--- src/rtl/uart_rx_frame_pkg.sv ---
// Shared UART receiver definitions: FIFO word layout, FSM encoding
// and the parity helper used by the frame receiver.
package uart_defines;

   localparam int UART_FIFO_REC_WIDTH = 11;

   localparam int RF_BI       = 0;
   localparam int RF_FE       = 1;
   localparam int RF_PE       = 2;
   localparam int RF_CHAR_LSB = 3;

   localparam int LCR_PEN = 3;
   localparam int LCR_EPS = 4;
   localparam int LCR_SP  = 5;

   typedef enum logic [2:0] {
      S_IDLE      = 3'd0,
      S_START     = 3'd1,
      S_DATA      = 3'd2,
      S_PARITY    = 3'd3,
      S_STOP      = 3'd4,
      S_PUSH      = 3'd5,
      S_WAIT_HIGH = 3'd6
   } rx_state_e;

   // acc is the XOR of the received data bits
   function automatic logic exp_parity(logic acc, logic eps, logic sp);
      if (sp)
         return ~eps;
      return eps ? acc : ~acc;
   endfunction

endpackage

--- src/rtl/uart_rx_frame_if.sv ---
// Receive-FIFO push port: one-cycle strobe plus the pushed word.
interface uart_rx_frame_if #(
   parameter int W = uart_defines::UART_FIFO_REC_WIDTH
) ();

   logic         rf_push;
   logic [W-1:0] rf_data_in;

   modport master (output rf_push, output rf_data_in);
   modport slave  (input rf_push, input rf_data_in);

endinterface

--- src/rtl/uart_rx_frame_sync2.sv ---
// Two-flop synchronizer for the serial line; resets to the idle
// (high) level so no false start bit appears after reset.
module uart_sync2 (
   input  logic clk,
   input  logic rst,
   input  logic d,
   output logic q
);

   logic meta;

   always_ff @(posedge clk or posedge rst) begin
      if (rst) begin
         meta <= 1'b1;
         q    <= 1'b1;
      end else begin
         meta <= d;
         q    <= meta;
      end
   end

endmodule

--- src/rtl/uart_rx_frame.sv ---
// UART receive framer: 16x oversampled start/data/parity/stop
// reception producing one FIFO word per character.
module uart_rx_frame
   import uart_defines::*;
#(
   parameter int FIFO_WIDTH = UART_FIFO_REC_WIDTH
) (
   input  logic                    clk,
   input  logic                    wb_rst_i,
   input  logic                    enable,
   input  logic                    srx_pad_i,
   input  logic [7:0]              lcr,
   input  logic                    rx_reset,
   uart_rx_frame_if.master         rf,
   output logic [2:0]              rstate
);

   rx_state_e              state;
   logic                   srx;
   logic [3:0]             cnt;
   logic [2:0]             bitn;
   logic [7:0]             chr;
   logic                   par_acc;
   logic                   ones;
   logic                   pe;
   logic [5:0]             lcr_q;
   logic                   push_q;
   logic [FIFO_WIDTH-1:0]  data_q;
   logic [FIFO_WIDTH-1:0]  word;
   logic [2:0]             last_bit;
   logic                   mid_bit;

   wire unused_lcr = ^{lcr[7:6], lcr_q[2]};

   uart_sync2 u_sync (
      .clk (clk),
      .rst (wb_rst_i),
      .d   (srx_pad_i),
      .q   (srx)
   );

   assign last_bit = 3'd4 + {1'b0, lcr_q[1:0]};
   assign mid_bit  = enable && (cnt == 4'd15);

   // stop bit is sampled in the same cycle the word is captured
   always_comb begin
      word                       = '0;
      word[RF_CHAR_LSB +: 8]     = chr;
      word[RF_PE]                = pe;
      word[RF_FE]                = ~srx;
      word[RF_BI]                = ~ones & ~srx;
   end

   always_ff @(posedge clk or posedge wb_rst_i) begin
      if (wb_rst_i) begin
         state   <= S_IDLE;
         cnt     <= '0;
         bitn    <= '0;
         chr     <= '0;
         par_acc <= 1'b0;
         ones    <= 1'b0;
         pe      <= 1'b0;
         lcr_q   <= '0;
         push_q  <= 1'b0;
         data_q  <= '0;
      end else if (rx_reset) begin
         state   <= S_IDLE;
         cnt     <= '0;
         bitn    <= '0;
         chr     <= '0;
         par_acc <= 1'b0;
         ones    <= 1'b0;
         pe      <= 1'b0;
         push_q  <= 1'b0;
      end else begin
         push_q <= 1'b0;
         unique case (state)
            S_IDLE: begin
               if (enable && !srx) begin
                  state   <= S_START;
                  cnt     <= '0;
                  bitn    <= '0;
                  chr     <= '0;
                  par_acc <= 1'b0;
                  ones    <= 1'b0;
                  pe      <= 1'b0;
                  lcr_q   <= lcr[5:0];
               end
            end
            S_START: begin
               if (enable) begin
                  if (cnt == 4'd7) begin
                     cnt   <= '0;
                     state <= srx ? S_IDLE : S_DATA;
                  end else begin
                     cnt <= cnt + 4'd1;
                  end
               end
            end
            S_DATA: begin
               if (enable)
                  cnt <= cnt + 4'd1;
               if (mid_bit) begin
                  chr[bitn] <= srx;
                  par_acc   <= par_acc ^ srx;
                  ones      <= ones | srx;
                  bitn      <= bitn + 3'd1;
                  if (bitn == last_bit)
                     state <= lcr_q[LCR_PEN] ? S_PARITY : S_STOP;
               end
            end
            S_PARITY: begin
               if (enable)
                  cnt <= cnt + 4'd1;
               if (mid_bit) begin
                  pe    <= srx != exp_parity(par_acc, lcr_q[LCR_EPS],
                                             lcr_q[LCR_SP]);
                  ones  <= ones | srx;
                  state <= S_STOP;
               end
            end
            S_STOP: begin
               if (enable)
                  cnt <= cnt + 4'd1;
               if (mid_bit) begin
                  push_q <= 1'b1;
                  data_q <= word;
                  state  <= S_PUSH;
               end
            end
            S_PUSH: begin
               state <= srx ? S_IDLE : S_WAIT_HIGH;
            end
            S_WAIT_HIGH: begin
               if (enable && srx)
                  state <= S_IDLE;
            end
            default: state <= S_IDLE;
         endcase
      end
   end

   assign rf.rf_push    = push_q;
   assign rf.rf_data_in = data_q;
   assign rstate        = state;

endmodule

--- src/flat_wrapper.sv ---
// flat-port wrapper written by rule: the top's interface ports become plain ports
module uart_rx_frame_flat import uart_defines::*;
#(
   parameter int FIFO_WIDTH = UART_FIFO_REC_WIDTH
)
  (clk, wb_rst_i, enable, srx_pad_i, lcr, rx_reset, rstate, rf_rf_push, rf_rf_data_in);
  uart_rx_frame_if #(.W(11)) rf_i ();
  input  logic clk;
  input  logic wb_rst_i;
  input  logic enable;
  input  logic srx_pad_i;
  input  logic [7:0] lcr;
  input  logic rx_reset;
  output logic [2:0] rstate;
  output wire logic [$bits(rf_i.rf_push)-1:0] rf_rf_push;
  output wire logic [$bits(rf_i.rf_data_in)-1:0] rf_rf_data_in;
  assign rf_rf_push = rf_i.rf_push;
  assign rf_rf_data_in = rf_i.rf_data_in;
  uart_rx_frame #(.FIFO_WIDTH(FIFO_WIDTH)) u_core (.clk(clk), .wb_rst_i(wb_rst_i), .enable(enable), .srx_pad_i(srx_pad_i), .lcr(lcr), .rx_reset(rx_reset), .rf(rf_i), .rstate(rstate));
endmodule
--- config.mk ---
export PLATFORM = asap7
export DESIGN_NAME = uart_rx_frame_flat
export DESIGN_NICKNAME = d
export VERILOG_FILES = /design/src/rtl/uart_rx_frame_pkg.sv /design/src/rtl/uart_rx_frame_if.sv /design/src/rtl/uart_rx_frame_sync2.sv /design/src/rtl/uart_rx_frame.sv /design/src/flat_wrapper.sv
export SDC_FILE = /design/constraint.sdc
export NUM_CORES = 1
export LEC_CHECK = 0
export ABC_AREA = 1
export BUFFER_PORTS_ARGS = -buffer_cell BUFx4_ASAP7_75t_R
export CAP_MARGIN = 5
export CORE_MARGIN = 1.5
export CORE_UTILIZATION = 50
export CORNER = TC
export DETAILED_ROUTE_END_ITERATION = 7
export PLACE_DENSITY = 0.79
export RECOVER_POWER = 50
export SYNTH_ARGS = -nofsm -noshare
export SYNTH_HDL_FRONTEND = slang
export SYNTH_SLANG_ARGS = --single-unit
--- constraint.sdc ---
# times in ps, capacitances in fF
create_clock -name clk -period 440 [get_ports clk]
set_clock_uncertainty 10 [all_clocks]
set_input_delay 22 -clock clk [delete_from_list [all_inputs] [get_ports clk]]
set_output_delay 22 -clock clk [all_outputs]
set_load 3 [all_outputs]
==> qor.csv, run 1 <==
stage;metric;value;unit
worst_setup_path;cp_cell_sequence;INVx8, NAND2x2, NOR2x2, NAND2x2, INVx6, NAND2x2, AND2x4, NAND2x2, OAI21x1;
power_and_ir_drop;power_frac_seq;0.293;
sta;setup_tns;0;ps
drt;top_layer_used;M5;
clock_network;h-tree-depth;2;
clock_network;numClockSinks;40;
final_layout;multi_input_area;19.44;sq um
worst_setup_path;arrival;381;ps
drt;m2Wirelength;235;microns
final_layout;layout_common_cells;INVx1 (44), OAI21x1 (41), DFFASRHQNx1 (40), TIEHIx1 (40), NOR2x1 (36);
clock_network;clk_latency;54;ps
logic_synthesis;ys_seq_elements;40;
final_layout;final_area;45.11;sq um
sta;fmax;2803;MHz
worst_hold_path;hp-class;in2async;
drt;wl_m4;44;microns
job;maxCapViolCount;0;
clock_network;path_clk_slew;38;ps
final_layout;fin_cells;429;
grt;grt_start_max_net_pins;28;
final_layout;seq_area;15.16;sq um
drt;dr_total_vias;2437;
grt;grt_overflow;0;
power_and_ir_drop;power.internal;0.1904;mW
sta;worstMarginPinSlew;131.2;ps
power_and_ir_drop;p_leak;34.18;nW
floorplan;die_w;11.77;microns
worst_setup_path;r2r_end;u_core.chr[4];
power_and_ir_drop;p_clk_frac;0.152;
logic_synthesis;ys_types;30;
logic_synthesis;ys_seq_area_frac;0.3941;
worst_setup_path;crit_path_max_fanout;10;
logic_synthesis;yosysWarningCount;1;
power_and_ir_drop;switching_share;0.5135;
power_and_ir_drop;worst_ir_drop_vdd;2.461;mV
grt;grt_pass1_vias;2418;
floorplan;core-area;75.58;sq um
grt;grt_use_total;0.05628;
placement;globalplace.congestion;0.5179;
clock_network;cts_buffers;5;
final_layout;fin_nets;377;
placement;io_buffer_count;24;
drt;wire_per_inst;1.380;microns
worst_setup_path;slowest_stage;DFFASRHQNx1;
final_layout;drive_gt1_frac;0.2219;
final_layout;fill_cells;402;
sta;max-slew-margin-rel;0.5900;
floorplan;die_h;11.77;microns
clock_network;cts_buffer_depth;2;
worst_setup_path;start_kind;flop;
worst_setup_path;path_class;reg2reg;
drt;viasPerCell;5.681;
grt;grt_pass1_wl;1037;microns
power_and_ir_drop;total_power;0.3914;mW
floorplan;ioPinCount;28;
worst_setup_path;r2r_start;u_core.rstate[1];
floorplan;design.die.area;138.6;sq um
logic_synthesis;syn-mean-instance-area;0.1331;sq um
final_layout;num_antenna_cells;0;
sta;holdWs;3.695;ps
logic_synthesis;syn_area;38.48;sq um
worst_setup_path;rrSetupSlack;83;ps
logic_synthesis;synthesis.instances;289;
floorplan;row_count;32;
placement;postPlaceCellArea;43.32;sq um
sta;setup_viol;0;
power_and_ir_drop;pwr-share-comb;0.555;
drt;m3_length;296;microns
drt;dr.pass1.iters;3;
clock_network;cts_post_setup_buffers_inserted;0;
final_layout;layout_commonest_cell;INVx1;
power_and_ir_drop;pwr_density_cell;8678;nW/um^2
clock_network;cts_tree;done;
clock_network;root_buffer;BUFx2;
drt;drc;0;
worst_setup_path;path_common_cell;NAND2x2;
sta;finalCritPeriodShare;0.8108;
sta;slew_violations;0;
floorplan;start_util;0.5091;
sta;fin_crit;356.7;ps
worst_setup_path;end_kind;flop;
sta;timing.final.hold_violations;0;
power_and_ir_drop;netSwitchingPower;0.2010;mW
worst_setup_path;r2r_cells;9;
outcome;status;finished, final reports clean;
placement;dp.cells;406;
worst_setup_path;required;465;ps
final_layout;area_delta_synth_final;17.24;%
drt;drt-total-wl;592;microns
drt;drt_iter0_drc;33;
drt;drtAntennaViolNets;0;
sta;rsz0062_at_grt;no;
placement;dp_hpwl;461;microns
worst_setup_path;cpPeakStageDelay;107;ps
[worst max path at each step]
| stage | start | slack, ps | endpoint |
|---|---|---|---|
| floorplan | u_core.rstate[0] | 117 | u_core.chr[0] |
| global placement | u_core.rstate[1] | 93 | u_core.chr[2] |
| detailed placement | u_core.rstate[1] | 90 | u_core.chr[4] |
| CTS | u_core.rstate[1] | 85 | u_core.chr[4] |
| global route | u_core.rstate[1] | 72 | u_core.chr[4] |
| finish | u_core.rstate[1] | 83 | u_core.chr[4] |
[layer usage]
| metal | up-vias | track usage |
|---|---|---|
| M2 | 1328 | 0.1259 |
| M3 | 80 | 0.1161 |
| M4 | 15 | 0.01455 |
| M1 | 1014 | - |
| M7 | - | 0 |
| M6 | 0 | 0 |
| M5 | 0 | 0.01709 |
[critical path, delay by kind of cell (launching register included)]
family                 cells  cell delay, ps
AO/OA/AOI/OAI              1              18
buffers and inverters      2              36
flip-flops                 1             107
AND/OR/NAND/NOR            6             161
[cell families after synthesis]
group | Yosys count | share of synthesized area
buffers and inverters | 61 | 0.09966
other | 1 | 0.001137
AOI/OAI and AO/OA | 70 | 0.1959
and+or+nand+nor | 111 | 0.2842
DFF | 40 | 0.3941
xor gates and xnor gates | 6 | 0.02501
[power groups by stage]
stage / logic (mW) / clock network (mW) / registers [mW]
floorplan: 0.218 / 0 / 0.107
CTS: 0.217 / 0.0606 / 0.115
detailed placement: 0.215 / 0 / 0.118
finish: 0.217 / 0.0596 / 0.115
global placement: 0.212 / 0 / 0.117
global route: 0.229 / 0.0638 / 0.116
[synthesized netlist by cell type]
cell,instances,area (sq um)
BUFx3,1,0.08748
XNOR2x2,2,0.3208
AO21x1,21,1.837
AOI21x1,4,0.4666
AND4x1,1,0.1021
AND2x4,1,0.1458
INVx6,1,0.1166
INVx5,1,0.1021
NAND2x2,7,1.021
AND3x1,18,1.575
NOR2x1,36,3.149
BUFx6f,1,0.1458
NOR2x2,3,0.4374
NAND2x1,29,2.537
NAND3x2,1,0.2916
AND2x2,6,0.5249
INVx8,2,0.2916
INVx3,1,0.07290
TIEHIx1,1,0.04374
XOR2x2,4,0.6415
DFFASRHQNx1,40,15.16
OR3x1,4,0.3499
INVx1,44,1.925
AOI22x1,1,0.1458
NAND3x1,5,0.8019
OAI21x1,41,4.782
INVx2,1,0.05832
BUFx12f,2,0.5249
BUFx2,7,0.5103
OA21x2,3,0.3062
[area by class of cell]
class	count	share of cell area
flip-flops and latches	40	0.3361
clock inverters	1	0.001616
repair buffers	40	0.08016
tie cells	40	0.03878
multi-input cells	187	0.4308
clock buffers	7	0.01422
well taps	64	0.04137
inverters	50	0.05688
[what timing repair did]
item / in CTS / in global routing
gates resized for setup: 0 / 0
hold endpoints to repair: 18 / 0
hold buffers: 15 / 0
setup endpoints to repair: 0 / 0
[state kept, by name (all words and copies together) (netlist names)]
signal / count
u_core.bitn: 3
u_core.chr: 8
u_core.cnt: 4
u_core.lcr_q: 5
u_core.ones: 1
u_core.par_acc: 1
u_core.pe: 1
u_core.rf.rf_data_in: 11
u_core.rf.rf_push: 1
u_core.rstate: 3
u_core.u_sync.meta: 1
u_core.u_sync.q: 1
[through the flow]
step                setup WS [ps]  utilization
floorplan                   116.5            -
global placement            92.61       0.5731
detailed placement          89.78       0.5731
CTS                         85.27       0.5970
global route                71.54       0.5968
finish                      83.27       0.5968
(Power assumes the default switching activity.)
==> run 2: changes to the inputs <==
--- a/config.mk
+++ b/config.mk
@@ -5,14 +5,14 @@
 export SDC_FILE = /design/constraint.sdc
 export NUM_CORES = 1
 export LEC_CHECK = 0
-export ABC_AREA = 1
+export ABC_AREA = 0
 export BUFFER_PORTS_ARGS = -buffer_cell BUFx4_ASAP7_75t_R
 export CAP_MARGIN = 5
 export CORE_MARGIN = 1.5
 export CORE_UTILIZATION = 50
 export CORNER = TC
 export DETAILED_ROUTE_END_ITERATION = 7
-export PLACE_DENSITY = 0.79
+export PLACE_DENSITY = 0.82
 export RECOVER_POWER = 50
 export SYNTH_ARGS = -nofsm -noshare
 export SYNTH_HDL_FRONTEND = slang
==> constraint.sdc (replaced) <==
# times in ps, capacitances in fF
create_clock -name clk -period 313 [get_ports clk]
set_clock_uncertainty 10 [all_clocks]
set_input_delay 15.65 -clock clk [delete_from_list [all_inputs] [get_ports clk]]
set_output_delay 15.65 -clock clk [all_outputs]
set_load 3 [all_outputs]
==> qor.csv, run 2 <==
stage;metric;value;unit;change
worst_setup_path;arrival;341;ps;was 381 ps
logic_synthesis;synthMostInstantiatedCell;DFFASRHQNx1;;was INVx1
job;maxCapViolCount;0;;unchanged
worst_setup_path;crit_path_max_fanout;8;;was 10
power_and_ir_drop;p_leak;30.69;nW;was 34.18 nW
clock_network;cts_post_setup_buffers_inserted;0;;unchanged
clock_network;h-tree-depth;2;;unchanged
worst_setup_path;crit_start;u_core.rstate[1];;unchanged
power_and_ir_drop;pwr-share-comb;0.496;;was 0.555
grt;grt_pass1_wl;962;microns;was 1037 microns
outcome;status;finished, final reports clean;;unchanged
sta;holdWs;6.453;ps;was 3.695 ps
logic_synthesis;ys_seq_area_frac;0.4612;;was 0.3941
grt;grt_start_max_net_pins;22;;was 28
worst_setup_path;rrSetupSlack;6;ps;was 83 ps
clock_network;cts_buffer_depth;2;;unchanged
drt;dr_total_vias;2358;;was 2437
worst_hold_path;hp-class;in2reg;;was in2async
worst_setup_path;path_buf_inv;1;;was 2
floorplan;design.die.area;123.4;sq um;was 138.6 sq um
grt;grt_pass1_vias;2178;;was 2418
clock_network;root_buffer;BUFx2;;unchanged
final_layout;fin_nets;334;;was 377
drt;dr.pass1.iters;2;;was 3
logic_synthesis;syn-mean-instance-area;0.1429;sq um;was 0.1331 sq um
floorplan;row_count;29;;was 32
power_and_ir_drop;power.internal;0.2701;mW;was 0.1904 mW
logic_synthesis;ys_seq_elements;40;;unchanged
worst_setup_path;required;347;ps;was 465 ps
worst_setup_path;r2r_end;u_core.rstate[0];;was u_core.chr[4]
worst_setup_path;r2r_cells;6;;was 9
drt;wire_per_inst;1.468;microns;was 1.380 microns
logic_synthesis;ys_top_cells_by_count;DFFASRHQNx1 (40), OA21x2 (25), INVx1 (24);;was INVx1 (44), OAI21x1 (41), DFFASRHQNx1 (40)
worst_setup_path;slowest_stage;DFFASRHQNx1;;unchanged
clock_network;post_cts_hold_buffer_count;18;;was 15
power_and_ir_drop;switching_share;0.4108;;was 0.5135
sta;rsz0062_at_grt;no;;unchanged
power_and_ir_drop;worst_ir_drop_vdd;2.842;mV;was 2.461 mV
worst_setup_path;worst_path_dominant_cell_family;compound AO/OA/AOI/OAI gates;;was simple AND/OR/NAND/NOR gates
power_and_ir_drop;p_clk_frac;0.168;;was 0.152
logic_synthesis;synth_top_area_frac;0.4612;;was 0.3941
floorplan;die_w;11.11;microns;was 11.77 microns
logic_synthesis;yosysWarningCount;1;;unchanged
placement;dp_hpwl;423.5;microns;was 461 microns
worst_setup_path;end_kind;flop;;unchanged
worst_setup_path;start_kind;flop;;unchanged
final_layout;num_antenna_cells;0;;unchanged
final_layout;area_delta_synth_final;24.35;%;was 17.24%
logic_synthesis;synth_largest_area_cell;DFFASRHQNx1;;unchanged
drt;drtAntennaViolNets;0;;unchanged
power_and_ir_drop;power_frac_seq;0.337;;was 0.293
power_and_ir_drop;netSwitchingPower;0.1884;mW;was 0.2010 mW
worst_setup_path;cpPeakStageDelay;88;ps;was 107 ps
logic_synthesis;synthTopCellsByArea;DFFASRHQNx1 (46%), OA21x2 (7.8%), NAND2x1 (5.3%);;was DFFASRHQNx1 (39%), OAI21x1 (12%), NOR2x1 (8.2%)
drt;drc;0;;unchanged
logic_synthesis;syn_area;32.88;sq um;was 38.48 sq um
placement;globalplace.congestion;0.5303;;was 0.5179
grt;grt_overflow;0;;unchanged
clock_network;cts_resized;0;;unchanged
sta;setup_tns;0;ps;unchanged
worst_setup_path;r2r_start;u_core.rstate[1];;unchanged
logic_synthesis;ys_types;33;;was 30
final_layout;largest_reg_flops;11;;unchanged
sta;timing.final.hold_violations;0;;unchanged
drt;viasPerCell;6.205;;was 5.681
sta;fin_crit;307.1;ps;was 356.7 ps
sta;slew_violations;0;;unchanged
power_and_ir_drop;pwr_density_cell;11220;nW/um^2;was 8678 nW/um^2
drt;drt-total-wl;558;microns;was 592 microns
clock_network;numClockSinks;40;;unchanged
sta;max-slew-margin-rel;0.5697;;was 0.5900
floorplan;core-area;63.00;sq um;was 75.58 sq um
placement;io_buffer_count;24;;unchanged
worst_setup_path;cp-endpoint;u_core.rstate[0];;was u_core.chr[4]
sta;worstMarginPinSlew;137.7;ps;was 131.2 ps
sta;finalCritPeriodShare;0.9811;;was 0.8108
worst_setup_path;path_class;reg2reg;;unchanged
logic_synthesis;synthesis.instances;230;;was 289
clock_network;clk_latency;55;ps;was 54 ps
clock_network;path_clk_slew;41;ps;was 38 ps
floorplan;die_h;11.11;microns;was 11.77 microns
grt;grt_use_total;0.05860;;was 0.05628
drt;drt_iter0_drc;40;;was 33
worst_setup_path;cp_cell_sequence;BUFx3, OR3x1, AO22x1, AO22x2, NAND2x1, AO21x2;;was INVx8, NAND2x2, NOR2x2, NAND2x2, INVx6, NAND2x2, AND2x4, NAND2x2, OAI21x1
logic_synthesis;synth-main-ff-cell;DFFASRHQNx1;;unchanged
sta;fmax;3257;MHz;was 2803 MHz
worst_setup_path;worst-path-stages;6;;was 9
logic_synthesis;synthArstFlopShare;1.000;;unchanged
final_layout;layout_common_cells;DFFASRHQNx1 (40), TIEHIx1 (40), BUFx2 (26);;was INVx1 (44), OAI21x1 (41), DFFASRHQNx1 (40), TIEHIx1 (40), NOR2x1 (36)
clock_network;cts_tree;done;;unchanged
clock_network;cts_buffers;5;;unchanged
floorplan;ioPinCount;28;;unchanged
final_layout;drive_gt1_frac;0.3944;;was 0.2219
sta;setup_viol;0;;unchanged
floorplan;start_util;0.5219;;was 0.5091
==> run 2: cell count changes in the layout (fill, tap and decap cells not counted), sizes merged, moves of 4 or more <==
cell   delta
NAND2    -15
AO21      +6
OAI21    -36
NAND3     -6
OA21     +22
AOI21     +8
NOR2     -33
BUF      +16
XOR2      -4
AND2      +6
OR4       +6
AND3     -12
INV      -20
==> run 2: how the worst min path moves through the flow <==
stage                         start                  to  depth (start not counted)
final                        lcr[0]     u_core.lcr_q[0]                          4
after global placement    srx_pad_i  u_core.u_sync.meta                          1
after floorplan           srx_pad_i  u_core.u_sync.meta                          0
after CTS                    lcr[4]     u_core.lcr_q[4]                          4
after global routing         lcr[1]     u_core.lcr_q[1]                          4
after detailed placement  srx_pad_i  u_core.u_sync.meta                          1
==> run 2: metal layers <==
metal | track usage | wire (microns) | vias up
M7 | 0 | 0 | -
M6 | 0 | 0 | 0
M5 | 0.01248 | 11 | 0
M4 | 0.02123 | 60 | 17
M3 | 0.1130 | 272 | 144
M2 | 0.1386 | 214 | 1274
M1 | - | - | 923
==> run 2: stage by stage <==
stage	area, sq um	total power [mW]	util	worst slack (ps)	instances
finish	40.88	0.4585	0.6489	5.927	380
global route	40.88	0.4758	0.6489	0.6686	380
CTS	40.93	0.4590	0.6496	9.487	380
floorplan	34.58	0.3436	-	24.24	269
detailed placement	38.97	0.3810	0.6186	14.03	354
global placement	38.97	0.3781	0.6186	16.11	354
==> run 2: final cells by class <==
cell class                 count  area, sq um
fill                         337        22.12
timing repair buffer          58        5.176
clock buffer                   5       0.3645
multi-input combinational    148        15.16
tie                           40        1.750
clock inverter                 3       0.2770
sequential                    40        15.16
inverter                      28        1.298
tap                           58        1.691
==> run 2: tightest hold or removal path, delay by kind of cell <==
family	cells	cell delay, ps
buf+inv	3	56
compound gates	1	22
==> run 2: cells by family (layout without fill, tap and decap cells) <==
| group | Yosys count | count (layout) | share of synthesized area |
|---|---|---|---|
| AO/OA/AOI/OAI | 81 | 81 | 0.2630 |
| other | 1 | 40 | 0.001330 |
| flip-flops | 40 | 40 | 0.4612 |
| buffers and inverters | 41 | 94 | 0.07627 |
| AND/OR/NAND/NOR | 63 | 63 | 0.1787 |
| XOR/XNOR | 4 | 4 | 0.01951 |
==> run 2: power by group through the flow <==
stage                     sequential (mW)  combinational, mW  clock (mW)
after floorplan                     0.153              0.190           0
after global placement              0.158              0.220           0
after detailed placement            0.158              0.223           0
after CTS                           0.154              0.227      0.0779
after global routing                0.156              0.238      0.0824
final                               0.154              0.227      0.0769
==> run 3: changes to the inputs <==
--- a/config.mk
+++ b/config.mk
@@ -8,7 +8,7 @@
 export ABC_AREA = 0
 export BUFFER_PORTS_ARGS = -buffer_cell BUFx4_ASAP7_75t_R
 export CAP_MARGIN = 5
-export CORE_MARGIN = 1.5
+export CORE_MARGIN = 3
 export CORE_UTILIZATION = 50
 export CORNER = TC
 export DETAILED_ROUTE_END_ITERATION = 7
==> qor.csv, run 3 (synthesis results as in run 2) <==
stage;metric;value;unit;change
worst_hold_path;hp-class;in2async;;was in2reg
placement;dp_hpwl;478.2;microns;was 423.5 microns
sta;timing.final.hold_violations;0;;unchanged
final_layout;layout_common_cells;DFFASRHQNx1 (40), TIEHIx1 (40), OA21x2 (25);;was DFFASRHQNx1 (40), TIEHIx1 (40), BUFx2 (26)
final_layout;area_delta_synth_final;24.48;%;was 24.35%
drt;wl_m4;65;microns;was 60 microns
clock_network;numClockSinks;40;;unchanged
clock_network;cts_buffer_depth;2;;unchanged
clock_network;h-tree-depth;2;;unchanged
clock_network;cts_tree;done;;unchanged
drt;m3_length;303;microns;was 272 microns
grt;grt_pass1_vias;2172;;was 2178
final_layout;utilization;0.6496;;was 0.6489
sta;slew_violations;0;;unchanged
worst_setup_path;end_kind;flop;;unchanged
placement;postPlaceCellArea;38.88;sq um;was 38.97 sq um
drt;wire_per_inst;1.639;microns;was 1.468 microns
final_layout;fin_nets;331;;was 334
grt;grt_overflow;0;;unchanged
floorplan;core-area;63.00;sq um;unchanged
floorplan;start_util;0.5219;;unchanged
worst_setup_path;start_kind;flop;;unchanged
clock_network;root_buffer;BUFx2;;unchanged
power_and_ir_drop;pwr_density_cell;11640;nW/um^2;was 11220 nW/um^2
power_and_ir_drop;worst_ir_drop_vdd;3.222;mV;was 2.842 mV
grt;grt_use_total;0.03907;;was 0.05860
clock_network;cts_buffers;5;;unchanged
sta;worstMarginPinSlew;125.2;ps;was 137.7 ps
sta;setup_tns;0;ps;unchanged
sta;fmax;3331;MHz;was 3257 MHz
drt;drc;0;;unchanged
sta;fin_crit;300.2;ps;was 307.1 ps
power_and_ir_drop;total_power;0.4764;mW;was 0.4585 mW
drt;drt_iter0_drc;73;;was 40
drt;m2Wirelength;238;microns;was 214 microns
worst_setup_path;required;343;ps;was 347 ps
worst_setup_path;arrival;330;ps;was 341 ps
placement;globalplace.congestion;0.5208;;was 0.5303
worst_setup_path;r2r_cells;5;;was 6
final_layout;fill_cells;326;;was 337
drt;drt-total-wl;618;microns;was 558 microns
worst_setup_path;path_class;reg2reg;;unchanged
drt;dr.pass1.iters;2;;unchanged
placement;dp.cells;353;;was 354
clock_network;cts_resized;0;;unchanged
final_layout;fin_cells;377;;was 380
sta;rsz0062_at_grt;no;;unchanged
final_layout;final_area;40.93;sq um;was 40.88 sq um
sta;setup_viol;0;;unchanged
final_layout;num_antenna_cells;0;;unchanged
final_layout;largest_reg_flops;11;;unchanged
job;maxCapViolCount;0;;unchanged
sta;max-slew-margin-rel;0.6089;;was 0.5697
worst_setup_path;crit_path_max_fanout;16;;was 8
power_and_ir_drop;p_leak;31.21;nW;was 30.69 nW
floorplan;design.die.area;199.0;sq um;was 123.4 sq um
drt;dr_total_vias;2322;;was 2358
grt;grt_start_max_net_pins;27;;was 22
floorplan;row_count;29;;unchanged
floorplan;die_h;14.11;microns;was 11.11 microns
sta;finalCritPeriodShare;0.9592;;was 0.9811
floorplan;ioPinCount;28;;unchanged
clock_network;path_clk_slew;38;ps;was 41 ps
drt;drtAntennaViolNets;0;;unchanged
floorplan;die_w;14.11;microns;was 11.11 microns
final_layout;drive_gt1_frac;0.3887;;was 0.3944
placement;io_buffer_count;24;;unchanged
drt;viasPerCell;6.159;;was 6.205
clock_network;clk_latency;54;ps;was 55 ps
outcome;status;finished, final reports clean;;unchanged
grt;grt_pass1_wl;1028;microns;was 962 microns
-- run 3: layout make-up --
| class | instances | area [sq um] | share of cell area |
|---|---|---|---|
| flip-flops and latches | 40 | 15.16 | 0.3705 |
| multi-input cells | 148 | 15.16 | 0.3705 |
| repair buffers | 55 | 4.986 | 0.1218 |
| tie cells | 40 | 1.750 | 0.04275 |
| well taps | 58 | 1.691 | 0.04133 |
| inverters | 28 | 1.298 | 0.03171 |
| clock buffers | 7 | 0.7727 | 0.01888 |
| clock inverters | 1 | 0.1021 | 0.002494 |
-- run 3: repair_timing --
| action | in CTS | in global routing |
|---|---|---|
| hold buffers | 15 | 0 |
| endpoints found under the setup margin | 0 | 3 |
| endpoints found under the hold margin | 23 | 0 |
| setup buffers | 0 | 1 |
-- run 3: per-layer routing --
metal / vias to the layer above / GRT usage / part of all wire
M6: 0 / 0 / 0
M3: 113 / 0.07882 / 0.49
M2: 1278 / 0.08562 / 0.39
M7: - / 0 / 0
M5: 0 / 0.007130 / 0.018
M1: 917 / - / -
M4: 14 / 0.01723 / 0.11
-- run 3: through the flow --
stage	hold WS [ps]	setup WS [ps]
final	0.3052	12.78
after global routing	0.2004	6.916
after CTS	1.160	7.611
after detailed placement	18.29	11.55
after global placement	18.23	16.09
after floorplan	-4.726	24.24
-- run 3: path summary, 6_finish.rpt --
check,startpoint,endpoint,slack [ps]
min in group clk,rx_reset,u_core.pe,2
hold / removal,wb_rst_i,u_core.lcr_q[0],0.3
hold reg to reg,u_core.u_sync.meta,u_core.u_sync.q,36
max in group asynchronous,wb_rst_i,u_core.chr[3],176
setup / recovery,u_core.cnt[2],u_core.rf.rf_data_in[5],13
setup reg to reg,u_core.cnt[2],u_core.rf.rf_data_in[5],13
-- run 3: critical path, cell delays in order, from the launching register on --
cell	delay [ps]
DFFASRHQNx1	76
OR5x1	59
OR5x1	58
INVx2	25
BUFx6f	30
OA21x2	25
-- run 3: power by group --
group	internal, mW	leakage [nW]	switching, mW
logic	0.113	23.9	0.112
clock network	0.0451	1.08	0.0514
registers	0.134	6.23	0.0207
total	0.292	31.2	0.185
